**src/rtl/alu_sel_pkg.sv**
```systemverilog
// Shared types, defaults and sizing helper for the ALU result selector.
package alu_sel_pkg;

    // Controller states: normal request handling, or sequential emission of every source.
    typedef enum logic [0:0] {
        IDLE = 1'b0,
        SCAN = 1'b1
    } state_e;

    localparam int DEF_WIDTH = 4;
    localparam int DEF_NSRC  = 8;

    // Select/index width for a given source count; never narrower than one bit.
    function automatic int calc_selw(input int nsrc);
        return (nsrc > 1) ? $clog2(nsrc) : 1;
    endfunction

endpackage

```
**src/rtl/out_reg_slice.sv**
```systemverilog
// One-entry valid/ready output register. A load may coincide with a consume,
// which lets a new word replace the old one in the same cycle.
module out_reg_slice #(
    parameter int PW = 8
) (
    input  logic          clk,
    input  logic          rst,
    input  logic          load,
    input  logic [PW-1:0] din,
    input  logic          out_ready,
    output logic          out_valid,
    output logic [PW-1:0] dout,
    output logic          slot_free
);

    logic          valid_r;
    logic [PW-1:0] data_r;

    // The slot may be written when it is empty or its word leaves this cycle.
    assign slot_free = !valid_r || out_ready;
    assign out_valid = valid_r;
    assign dout      = data_r;

    // Holding register: load wins, otherwise clear on consume, otherwise hold.
    always_ff @(posedge clk) begin
        if (rst) begin
            valid_r <= 1'b0;
            data_r  <= {PW{1'b0}};
        end else if (load) begin
            valid_r <= 1'b1;
            data_r  <= din;
        end else if (out_ready) begin
            valid_r <= 1'b0;
        end else begin
            valid_r <= valid_r;
        end
    end

endmodule

```
**src/rtl/alu_result_sel.sv**
```systemverilog
// Registered result selector: picks one of NSRC sources per accepted request,
// or walks every source in index order when a scan is requested.
module alu_result_sel
    import alu_sel_pkg::*;
#(
    parameter int WIDTH = DEF_WIDTH,
    parameter int NSRC  = DEF_NSRC,
    parameter int SELW  = calc_selw(NSRC)
) (
    input  logic                  clk,
    input  logic                  rst,
    input  logic [NSRC*WIDTH-1:0] src_bus,
    input  logic                  in_valid,
    output logic                  in_ready,
    input  logic [SELW-1:0]       sel,
    input  logic                  scan_req,
    output logic                  out_valid,
    input  logic                  out_ready,
    output logic [WIDTH-1:0]      out_data,
    output logic [SELW-1:0]       out_idx,
    output logic                  out_err,
    output logic                  scan_busy,
    output logic                  scan_done
);

    localparam int              PW       = WIDTH + SELW + 1;
    localparam logic [SELW:0]   NSRC_L   = (SELW+1)'(NSRC);
    localparam logic [SELW-1:0] LAST_IDX = SELW'(NSRC - 1);

    state_e            state_r;
    state_e            state_nx_s;
    logic [SELW-1:0]   scan_cnt_r;
    logic [SELW-1:0]   cnt_nx_s;
    logic              scan_done_r;
    logic              done_nx_s;

    logic              slot_free_s;
    logic              in_range_s;
    logic              load_s;
    logic              load_err_s;
    logic [SELW-1:0]   load_idx_s;
    logic [SELW-1:0]   pick_idx_s;
    logic [WIDTH-1:0]  load_data_s;
    logic [PW-1:0]     slice_dout_s;

    assign in_range_s = ({1'b0, sel} < NSRC_L);
    assign in_ready   = (state_r == IDLE) && !scan_req && slot_free_s;
    assign scan_busy  = (state_r == SCAN);
    assign scan_done  = scan_done_r;

    // Next-state, scan counter and load decision; a scan request in IDLE pre-empts any select request.
    always_comb begin
        state_nx_s = state_r;
        cnt_nx_s   = scan_cnt_r;
        done_nx_s  = 1'b0;
        load_s     = 1'b0;
        load_err_s = 1'b0;
        load_idx_s = sel;
        pick_idx_s = {SELW{1'b0}};
        case (state_r)
            IDLE: begin
                if (scan_req) begin
                    state_nx_s = SCAN;
                    cnt_nx_s   = {SELW{1'b0}};
                end else if (in_valid && slot_free_s) begin
                    load_s     = 1'b1;
                    load_idx_s = sel;
                    load_err_s = !in_range_s;
                    pick_idx_s = in_range_s ? sel : {SELW{1'b0}};
                end else begin
                    load_s = 1'b0;
                end
            end
            SCAN: begin
                if (slot_free_s) begin
                    load_s     = 1'b1;
                    load_idx_s = scan_cnt_r;
                    pick_idx_s = scan_cnt_r;
                    if (scan_cnt_r == LAST_IDX) begin
                        state_nx_s = IDLE;
                        cnt_nx_s   = {SELW{1'b0}};
                        done_nx_s  = 1'b1;
                    end else begin
                        cnt_nx_s = scan_cnt_r + 1'b1;
                    end
                end else begin
                    load_s = 1'b0;
                end
            end
            default: begin
                state_nx_s = IDLE;
                cnt_nx_s   = {SELW{1'b0}};
            end
        endcase
    end

    // Source part-select; the index is clamped in range, and out-of-range requests load zero.
    always_comb begin
        load_data_s = {WIDTH{1'b0}};
        if (load_err_s) begin
            load_data_s = {WIDTH{1'b0}};
        end else begin
            load_data_s = src_bus[pick_idx_s*WIDTH +: WIDTH];
        end
    end

    // Controller state, scan position and the end-of-scan pulse register.
    always_ff @(posedge clk) begin
        if (rst) begin
            state_r     <= IDLE;
            scan_cnt_r  <= {SELW{1'b0}};
            scan_done_r <= 1'b0;
        end else begin
            state_r     <= state_nx_s;
            scan_cnt_r  <= cnt_nx_s;
            scan_done_r <= done_nx_s;
        end
    end

    out_reg_slice #(
        .PW (PW)
    ) u_out_reg (
        .clk       (clk),
        .rst       (rst),
        .load      (load_s),
        .din       ({load_err_s, load_idx_s, load_data_s}),
        .out_ready (out_ready),
        .out_valid (out_valid),
        .dout      (slice_dout_s),
        .slot_free (slot_free_s)
    );

    assign {out_err, out_idx, out_data} = slice_dout_s;

endmodule

```
**config.mk**
```make
export PLATFORM = ihp-sg13g2
export DESIGN_NAME = alu_result_sel
export DESIGN_NICKNAME = d
export VERILOG_FILES = /design/src/rtl/alu_sel_pkg.sv /design/src/rtl/out_reg_slice.sv /design/src/rtl/alu_result_sel.sv
export SDC_FILE = /design/constraint.sdc
export NUM_CORES = 1
export LEC_CHECK = 0
export BUFFER_PORTS_ARGS = -buffer_cell sg13g2_buf_2
export CORE_MARGIN = 25
export CORE_UTILIZATION = 33
export DETAILED_ROUTE_END_ITERATION = 8
export GPL_TIMING_DRIVEN = 0
export HOLD_SLACK_MARGIN = 0.1
export PLACE_DENSITY = 0.54
export SLEW_MARGIN = 20
export SYNTH_ARGS = -nofsm -noshare
export SYNTH_HDL_FRONTEND = slang
export SYNTH_SLANG_ARGS = --single-unit
```
**constraint.sdc**
```tcl
create_clock -name clk -period 1.9 [get_ports clk]
set_input_delay 0.38 -clock clk [delete_from_list [all_inputs] [get_ports clk]]
set_output_delay 0.38 -clock clk [all_outputs]
set_load 0.02 [all_outputs]
```
==> impl_metrics.yaml, run 1 <==
status:
  status: "finished clean"
synth:
  netlist-cell-type-count: 29
  synth_compound_area_share_pct: 16.5
  netlist.area_leader.share_pct: 27.7
  ys_ff_latch: 13
  yosysTopAreaCell: "dfrbpq_1"
  synth_comb_area_leader: "simple AND/OR/NAND/NOR gates"
  netlist_instances: 178
  synthSimpleGateAreaFrac_pct: 32.8
  avgSynthCellArea_um2: 12.9
  ys_top_cells_by_area: "dfrbpq_1 28%, inv_1 9.0%, a221oi_1 7.6%, mux4_1 6.6%, nor3_1 6.3%"
  seq_area_frac_synth_pct: 27.7
  yosys.area_share.xor_xnor_pct: 0
  synthesis.area_mm2: 0.00230
  synth-warning-count: 1
  synth_mux_area_share_pct: 6.63
  ys_dominant_reg_cell: "dfrbpq_1"
floorplan:
  die_x_um: 133
  die_y_um: 133
  core_mm2: 0.00655
  tap_cells: 0
  rows: 21
  die_area_mm2: 0.0178
  ios: 52
  start_util_pct: 35.1
clock_network:
  clock_latency_ps: 180
  hold_buffers: 0
  ctsRootBufferMaster: "buf_4"
  cts_tree: "done"
  tritoncts.num_buffers: 3
  post-cts-setup-buffer-count: 0
  clock_path_buffers: 2
  clock_sinks: 13
  clk_pin_slew_ps: 50
  ctsResizeCount: 0
  h-tree-depth: 1
power_and_ir_drop:
  power_frac_clock_pct: 17.4
  p_leak_nw: 232
  switching_share_pct: 23.3
  p_total_mw: 0.696
  power_frac_comb_pct: 25.7
  power_density_mw_per_mm2: 234
  power.share.sequential_pct: 56.9
  p_sw_mw: 0.162
  power.internal_mw: 0.534
  peakVddDrop_mv: 1.60
cells_and_area:
  area_delta_synth_final_pct: 29.4
  n_antenna_cell: 0
  nets: 297
  final_layout_size_suffix_gt1_share_pct: 25.0
setup_path:
  crit_path_max_fanout: 8
  arrival_ps: 1380
  criticalPathCategory: "in -> out"
  worstPathRequired_ps: 1520
  startpoint_type: "input pin"
  endpoint_kind: "output pin"
routing:
  avgRoutedWirePerCell_um: 23.8
  wl_metal2_um: 3120
  wl_um: 6090
  wl_metal4_um: 141
  drtIter0Drc: 69
  vias: 1397
  drc_errors: 0
  drtPass1Iterations: 4
  via_per_inst: 5.46
  metal3WireLength_um: 2820
  final_antenna_net_count: 0
place:
  port_buffers: 49
  dp_hpwl_um: 5060
  gp_congestion: 0.518
global_route:
  grt_pass1_wl_um: 9240
  grt_pass1_vias: 1468
  gr-total-overflow: 0
  grt_usage_pct: 4.68
  antenna_found_initial: 0
  grt_max_degree: 9
job:
  max_cap_viol_count: 0
sta:
  post-route-min-period_ps: 1760
  finalSetupViolCount: 0
  tns_ps: 0
  finalHoldViolations: 0
  slew_headroom_pct: 90.7
  worst_slew_pin_slew_ps: 234
  final_max_slew_viol_count: 0
  grt_setup_unrepaired: "false"
  max_clock_freq_mhz: 567
  drv_fanout: 0
  finClkSkew_ps: 0.462
  period_share_pct: 92.9
min_path:
  hold_class: "reg -> reg"
==> flip-flops by register name, summed over array words and instances (netlist names) <==
signal / count
u_out_reg.out_valid: 1
scan_busy: 1
u_out_reg.dout: 7
scan_done: 1
scan_cnt_r: 3
==> final cells by class <==
cell class	instances	area (um2)
Timing Repair Buffer	62	539
Fill cell	431	3580
Multi-Input combinational cell	110	1280
Tie cell	14	102
Inverter	38	207
Clock inverter	1	5.44
Buffer	15	156
Clock buffer	3	43.5
Sequential cell	13	637
==> stage by stage <==
stage | hold WS (ps) | instances | instance area [um2] | util, % | setup slack, ps
finish | 303 | 256 | 2970 | 45.4 | 135
global placement | 294 | 239 | 2830 | 43.2 | 376
detailed placement | 296 | 252 | 2920 | 44.6 | 132
floorplan | 288 | 190 | 2390 | - | 629
CTS | 310 | 256 | 2970 | 45.4 | 139
global route | 326 | 256 | 2970 | 45.4 | 57.7
==> per-layer routing <==
metal   vias to the layer above  part of all wire, %  track usage, %
Metal1                      773                    -               -
Metal4                        0                  2.3           0.104
Metal3                       22                   46            7.76
Metal2                      602                   51            11.2
Metal5                        -                    0               0
==> cells by family (layout without fill, tap and decap cells) <==
kind of cell | count (synthesis) | in the layout
AND/OR/NAND/NOR | 73 | 73
buffers and inverters | 53 | 119
AO/OA/AOI/OAI | 33 | 33
flip-flops | 13 | 13
multiplexers | 4 | 4
other | 2 | 14
==> power by group through the flow <==
stage	Clock [mW]	Combinational (mW)	Sequential [mW]
finish	0.121	0.179	0.396
global route	0.136	0.199	0.397
CTS	0.125	0.180	0.396
detailed placement	0	0.179	0.401
global placement	0	0.173	0.401
floorplan	0	0.0994	0.409
==> cell usage in the layout (no fill, tap or decap), drive strengths merged <==
master,synthesis,routed
nand3,1,1
nor4,4,4
o21ai,7,7
nor2,17,17
nand2b,4,4
nor3,16,16
inv,38,39
or2,1,1
or4,8,8
tielo,1,1
and2,2,2
a22oi,4,4
nor2b,6,6
dfrbpq,13,13
a21o,2,2
and3,1,1
tiehi,1,13
mux4,4,4
and4,8,8
buf,15,80
a21oi,8,8
a221oi,12,12
nand2,5,5
==> synthesized netlist by cell type, drive strengths merged, types with 5 or more instances <==
master and number:
inv 38, nor2 17, nor3 16, buf 15, dfrbpq 13, a221oi 12, a21oi 8, and4 8
or4 8, o21ai 7, nor2b 6, nand2 5
==> worst max-delay path, cell delays in order <==
cell and delay [ps]:
buf_2 60, nand2b_1 110, buf_4 120, buf_1 160
buf_1 140, buf_1 190, and2_1 130, buf_2 100
==> final timing paths <==
path,startpoint,to,slack (ps),depth (start not counted)
hold reg to reg,u_out_reg.dout[6]$_SDFFE_PP0P_,u_out_reg.dout[6]$_SDFFE_PP0P_,300,2
hold / removal,u_out_reg.dout[6]$_SDFFE_PP0P_,u_out_reg.dout[6]$_SDFFE_PP0P_,300,2
setup reg to reg,u_out_reg.out_valid$_SDFFE_PP0P_,u_out_reg.dout[1]$_SDFFE_PP0P_,380,9
setup / recovery,out_ready,in_ready,140,8
(Power assumes the default switching activity.)
==> run 2: changes to the inputs <==
--- a/config.mk
+++ b/config.mk
@@ -12,6 +12,7 @@
 export GPL_TIMING_DRIVEN = 0
 export HOLD_SLACK_MARGIN = 0.1
 export PLACE_DENSITY = 0.54
+export RECOVER_POWER = 50
 export SLEW_MARGIN = 20
 export SYNTH_ARGS = -nofsm -noshare
 export SYNTH_HDL_FRONTEND = slang
==> impl_metrics.yaml, run 2 (same netlist as run 1, synthesis figures left out) <==
clock_network:
  post-cts-setup-buffer-count: 0
  h-tree-depth: 1
  ctsRootBufferMaster: "buf_4"
  tritoncts.num_buffers: 3
  clock_sinks: 13
  ctsResizeCount: 0
  hold_buffers: 0
  clk_pin_slew_ps: 50
  cts_tree: "done"
  clock_path_buffers: 2
  clock_latency_ps: 180
global_route:
  busiest_layer: "Metal2"
  gr-total-overflow: 0
  grt_use_metal2_pct: 11.2
  grt_pass1_wl_um: 9240
  grt_usage_pct: 4.68
  grt_pass1_vias: 1468
  use_metal4_pct: 0.104
  grt_max_degree: 9
  grt_use_metal3_pct: 7.76
  antenna_found_initial: 0
sta:
  max_clock_freq_mhz: 566
  grt_setup_unrepaired: "false"
  slew_headroom_pct: 90.6
  finalHoldViolations: 0
  period_share_pct: 92.9
  drv_fanout: 0
  tns_ps: 0
  finClkSkew_ps: 0.777
  worst_slew_pin_slew_ps: 236
  post-route-min-period_ps: 1770
  finalSetupViolCount: 0
  final_max_slew_viol_count: 0
status:
  status: "finished clean"
setup_path:
  worstPathRequired_ps: 1520
  cp_cell_sequence: "buf_2 -> nand2b_1 -> buf_4 -> buf_1 -> buf_1 -> buf_1 -> and2_1 -> buf_2"
  critPathSlowestCell: "buf_1"
  criticalPathCategory: "in -> out"
  crit_path_max_fanout: 8
  crit_top_cell: "buf_1"
  max_stage_delay_ps: 190
  arrival_ps: 1390
  endpoint_kind: "output pin"
  startpoint_type: "input pin"
cells_and_area:
  area_delta_synth_final_pct: 28.6
  instances_no_fill: 256
  final_common_cell: "buf_2"
  largest_reg_flops: 7
  final_layout_size_suffix_gt1_share_pct: 21.1
  mostFrequentLayoutCells: "43 x buf_2, 39 x inv_1, 31 x buf_1"
  n_antenna_cell: 0
  num-fill-cells: 431
  nets: 297
  final_util_pct: 45.1
routing:
  wl_um: 6080
  metal3WireLength_um: 2850
  drtIter0Drc: 61
  wl_metal2_um: 3070
  wl_metal4_um: 163
  drtPass1Iterations: 4
  drc_errors: 0
  vias: 1414
  avgRoutedWirePerCell_um: 23.8
  final_antenna_net_count: 0
  via_per_inst: 5.52
floorplan:
  die_x_um: 133
  ios: 52
  die_y_um: 133
  core_mm2: 0.00655
  rows: 21
  start_util_pct: 35.1
  tap_cells: 0
  die_area_mm2: 0.0178
power_and_ir_drop:
  power_frac_clock_pct: 17.4
  p_leak_nw: 233
  power_frac_comb_pct: 25.4
  peakVddDrop_mv: 1.54
  power.internal_mw: 0.531
  p_sw_mw: 0.162
  switching_share_pct: 23.4
  power_density_mw_per_mm2: 234
  power.share.sequential_pct: 57.1
place:
  dpl.cell_count: 252
  gp_congestion: 0.518
  port_buffers: 49
  dp_hpwl_um: 5060
job:
  max_cap_viol_count: 0
min_path:
  hold_class: "reg -> reg"
run 2: cell count changes in the layout (fill, tap and decap cells not counted):
cell,previous run,this run
buf_1,21,31
buf_2,53,43
run 2: power by group through the flow:
stage | logic, mW | registers (mW) | clock network [mW]
floorplan | 0.0994 | 0.409 | 0
global placement | 0.173 | 0.401 | 0
detailed placement | 0.179 | 0.401 | 0
CTS | 0.180 | 0.396 | 0.125
global route | 0.196 | 0.396 | 0.136
finish | 0.176 | 0.396 | 0.121
run 2: worst paths after layout:
path	from	to	slack [ps]	depth (start not counted)
setup / recovery	out_ready	in_ready	130	8
hold reg to reg	u_out_reg.dout[6]$_SDFFE_PP0P_	u_out_reg.dout[6]$_SDFFE_PP0P_	300	2
hold / removal	u_out_reg.dout[6]$_SDFFE_PP0P_	u_out_reg.dout[6]$_SDFFE_PP0P_	300	2
setup reg to reg	u_out_reg.out_valid$_SDFFE_PP0P_	u_out_reg.dout[1]$_SDFFE_PP0P_	380	9
run 2: layout make-up:
class	count	area (um2)	area share, %
clock buffers	3	43.5	1.47
repair buffers	62	521	17.6
inverters	38	207	7.00
flip-flops and latches	13	637	21.5
multi-input cells	110	1280	43.5
clock inverters	1	5.44	0.184
tie cells	14	102	3.44
plain buffers	15	156	5.28
run 2: metrics by stage:
stage	setup WS, ps	hold slack, ps	power, mW	instance area (um2)
finish	134	302	0.693	2960
floorplan	629	288	0.508	2390
detailed placement	132	296	0.580	2920
global placement	376	294	0.574	2830
global route	58.0	325	0.728	2960
CTS	139	310	0.701	2970
run 2: routing by layer:
layer / vias up / share of wire (%)
Metal5: - / 0
Metal4: 0 / 2.7
Metal3: 29 / 47
Metal2: 612 / 50
Metal1: 773 / -
run 2: critical path, delay by kind of cell:
kind	cells	cell delay (ps)
simple gates	2	240
buf+inv	6	770
==> run 3: changes to the inputs <==
--- a/config.mk
+++ b/config.mk
@@ -6,14 +6,17 @@
 export NUM_CORES = 1
 export LEC_CHECK = 0
 export BUFFER_PORTS_ARGS = -buffer_cell sg13g2_buf_2
+export CELL_PAD_IN_SITES_DETAIL_PLACEMENT = 1
+export CELL_PAD_IN_SITES_GLOBAL_PLACEMENT = 2
 export CORE_MARGIN = 25
 export CORE_UTILIZATION = 33
 export DETAILED_ROUTE_END_ITERATION = 8
 export GPL_TIMING_DRIVEN = 0
 export HOLD_SLACK_MARGIN = 0.1
-export PLACE_DENSITY = 0.54
+export PLACE_DENSITY = 0.8
 export RECOVER_POWER = 50
 export SLEW_MARGIN = 20
 export SYNTH_ARGS = -nofsm -noshare
 export SYNTH_HDL_FRONTEND = slang
+export SYNTH_HIERARCHICAL = 1
 export SYNTH_SLANG_ARGS = --single-unit
==> impl_metrics.yaml, run 3 <==
global_route:
  grt_usage_pct: 5.74
  grt_max_degree: 9
  gr-total-overflow: 0
  grt_pass1_vias: 1875
  grt_pass1_wl_um: 12800
  antenna_found_initial: 0
cells_and_area:
  final_layout_size_suffix_gt1_share_pct: 23.8
  instances_no_fill: 282
  nets: 324
  final_common_cell: "buf_2"
  final_util_pct: 44.1
  largest_reg_flops: 8
  mostFrequentLayoutCells: "44 x buf_2, 30 x buf_1, 19 x inv_1"
  area_delta_synth_final_pct: 25.1
  n_antenna_cell: 0
place:
  dpl.cell_count: 279
  port_buffers: 51
  dp_hpwl_um: 6830
  gp_congestion: 0.500
  pre_cts_ws_ps: 159
synth:
  netlist.area_leader.share_pct: 24.5
  netlist_instances: 198
  synth-warning-count: 4
  synth.cells.most_frequent: "19 x inv_1, 18 x a22oi_1, 18 x and2_1"
  ys_ff_latch: 14
  seq_area_frac_synth_pct: 24.5
  yosysTopAreaCell: "dfrbpq_1"
  avgSynthCellArea_um2: 14.1
  synthesis.area_mm2: 0.00280
  netlist-cell-type-count: 29
  synth.most_common_cell: "inv_1"
  ys_top_cells_by_area: "dfrbpq_1 25%, buf_8 11%, a221oi_1 8.3%, nand3b_1 7.3%, a22oi_1 7.0%"
  ys_dominant_reg_cell: "dfrbpq_1"
clock_network:
  post-cts-setup-buffer-count: 0
  tritoncts.num_buffers: 3
  clock_sinks: 14
  clock_path_buffers: 2
  cts_tree: "done"
  ctsRootBufferMaster: "buf_4"
  ctsResizeCount: 0
  h-tree-depth: 1
  hold_buffers: 0
  clk_pin_slew_ps: 50
  clock_latency_ps: 180
routing:
  drc_errors: 0
  vias: 1664
  avgRoutedWirePerCell_um: 28.8
  drtIter0Drc: 146
  drtPass1Iterations: 4
  via_per_inst: 5.90
  final_antenna_net_count: 0
  wl_um: 8130
sta:
  finalHoldViolations: 0
  finalSetupViolCount: 0
  finalWorstSetupSlack_ps: 141
  worst_slew_pin_slew_ps: 207
  grt_setup_unrepaired: "false"
  finClkSkew_ps: 0.288
  final_max_slew_viol_count: 0
  post-route-min-period_ps: 1760
  period_share_pct: 92.6
  drv_fanout: 0
  slew_headroom_pct: 91.7
  tns_ps: 0
  max_clock_freq_mhz: 568
  hold-worst-slack_ps: 311
floorplan:
  tap_cells: 0
  core_mm2: 0.00793
  ios: 52
  rows: 23
  die_y_um: 142
  die_area_mm2: 0.0202
  start_util_pct: 35.3
  die_x_um: 142
setup_path:
  r2r_slack_ps: 260
  rr_endpoint: "u_out_reg/dout[3]$_SDFFE_PP0P_"
  arrival_ps: 1380
  startpoint_type: "flip-flop"
  worstPathRequired_ps: 1520
  rr_worst_depth: 9
  endpoint_kind: "output pin"
  crit_path_max_fanout: 8
  criticalPathCategory: "reg -> out"
  timing.rr.start: "scan_busy$_SDFF_PP0_"
power_and_ir_drop:
  power_frac_clock_pct: 15.0
  power.share.sequential_pct: 52.1
  p_leak_nw: 268
  switching_share_pct: 25.2
  peakVddDrop_mv: 3.65
  p_sw_mw: 0.206
  power.internal_mw: 0.614
  power_density_mw_per_mm2: 234
  power_frac_comb_pct: 32.8
min_path:
  min_to: "u_out_reg/dout[5]$_SDFFE_PP0P_"
  min_from: "u_out_reg/dout[5]$_SDFFE_PP0P_"
  hold_depth: 2
  hold_class: "reg -> reg"
job:
  max_cap_viol_count: 0
status:
  status: "finished clean"
==> run 3: cell count changes in the layout (fill, tap and decap cells not counted), sizes merged, moves of 5 or more <==
cell and delta:
o21ai -5, nor3 -15, buf +12, nand3 +15, or4 -8, inv -19, and2 +16, a21oi +7
nand2b +8, nor2 -16, and4 -8, nand3b +16, a22oi +14
==> run 3: through the flow <==
stage / total power [mW] / instance area (um2)
3_5_place_dp: 0.708 / 3480
4_1_cts: 0.829 / 3520
5_1_grt: 0.865 / 3500
2_1_floorplan: 0.609 / 2880
6_report: 0.820 / 3500
3_3_place_gp: 0.693 / 3350
==> run 3: logic make-up after synthesis <==
group,after synthesis,share of synthesized area (%)
simple gates,83,28.9
compound gates,52,21.4
buf+inv,40,17.6
flops,14,24.5
mux,6,6.75
other cells,3,0.778
==> run 3: how the worst max path moves through the flow <==
stage	start	endpoint	slack, ps
floorplan	out_ready	u_out_reg/dout[3]$_SDFFE_PP0P_	580
global placement	out_ready	u_out_reg/dout[3]$_SDFFE_PP0P_	360
detailed placement	sel[0]	u_out_reg/dout[2]$_SDFFE_PP0P_	160
CTS	scan_busy$_SDFF_PP0_	in_ready	140
global route	scan_busy$_SDFF_PP0_	in_ready	10
finish	scan_busy$_SDFF_PP0_	in_ready	140
==> run 3: metal layers <==
metal / up-vias / routed length, um / GRT usage (%)
Metal5: - / 0 / 0
Metal4: 0 / 133 / 0
Metal3: 32 / 3520 / 8.49
Metal2: 751 / 4480 / 15.3
Metal1: 881 / - / -
==> run 3: worst max-delay path, cell delays in order, from the launching register on <==
cell and delay [ps]:
dfrbpq_1 250, buf_8 110, buf_1 190, buf_1 150
buf_1 180, nor2_1 130, and2_1 100, buf_2 90
==> run 3: cell type report <==
class / count / area (um2)
buffer: 20 / 379
clock buffer: 3 / 43.5
inverter: 20 / 111
fill: 614 / 4430
multi-input combinational: 141 / 1600
sequential: 14 / 686
timing repair buffer: 69 / 573
tie: 15 / 109
==> run 3: power groups by stage <==
stage,clock network (mW),logic [mW],registers [mW]
after floorplan,0,0.167,0.442
after global placement,0,0.259,0.434
after detailed placement,0,0.274,0.434
after CTS,0.126,0.274,0.428
after global routing,0.139,0.297,0.429
final,0.123,0.269,0.428
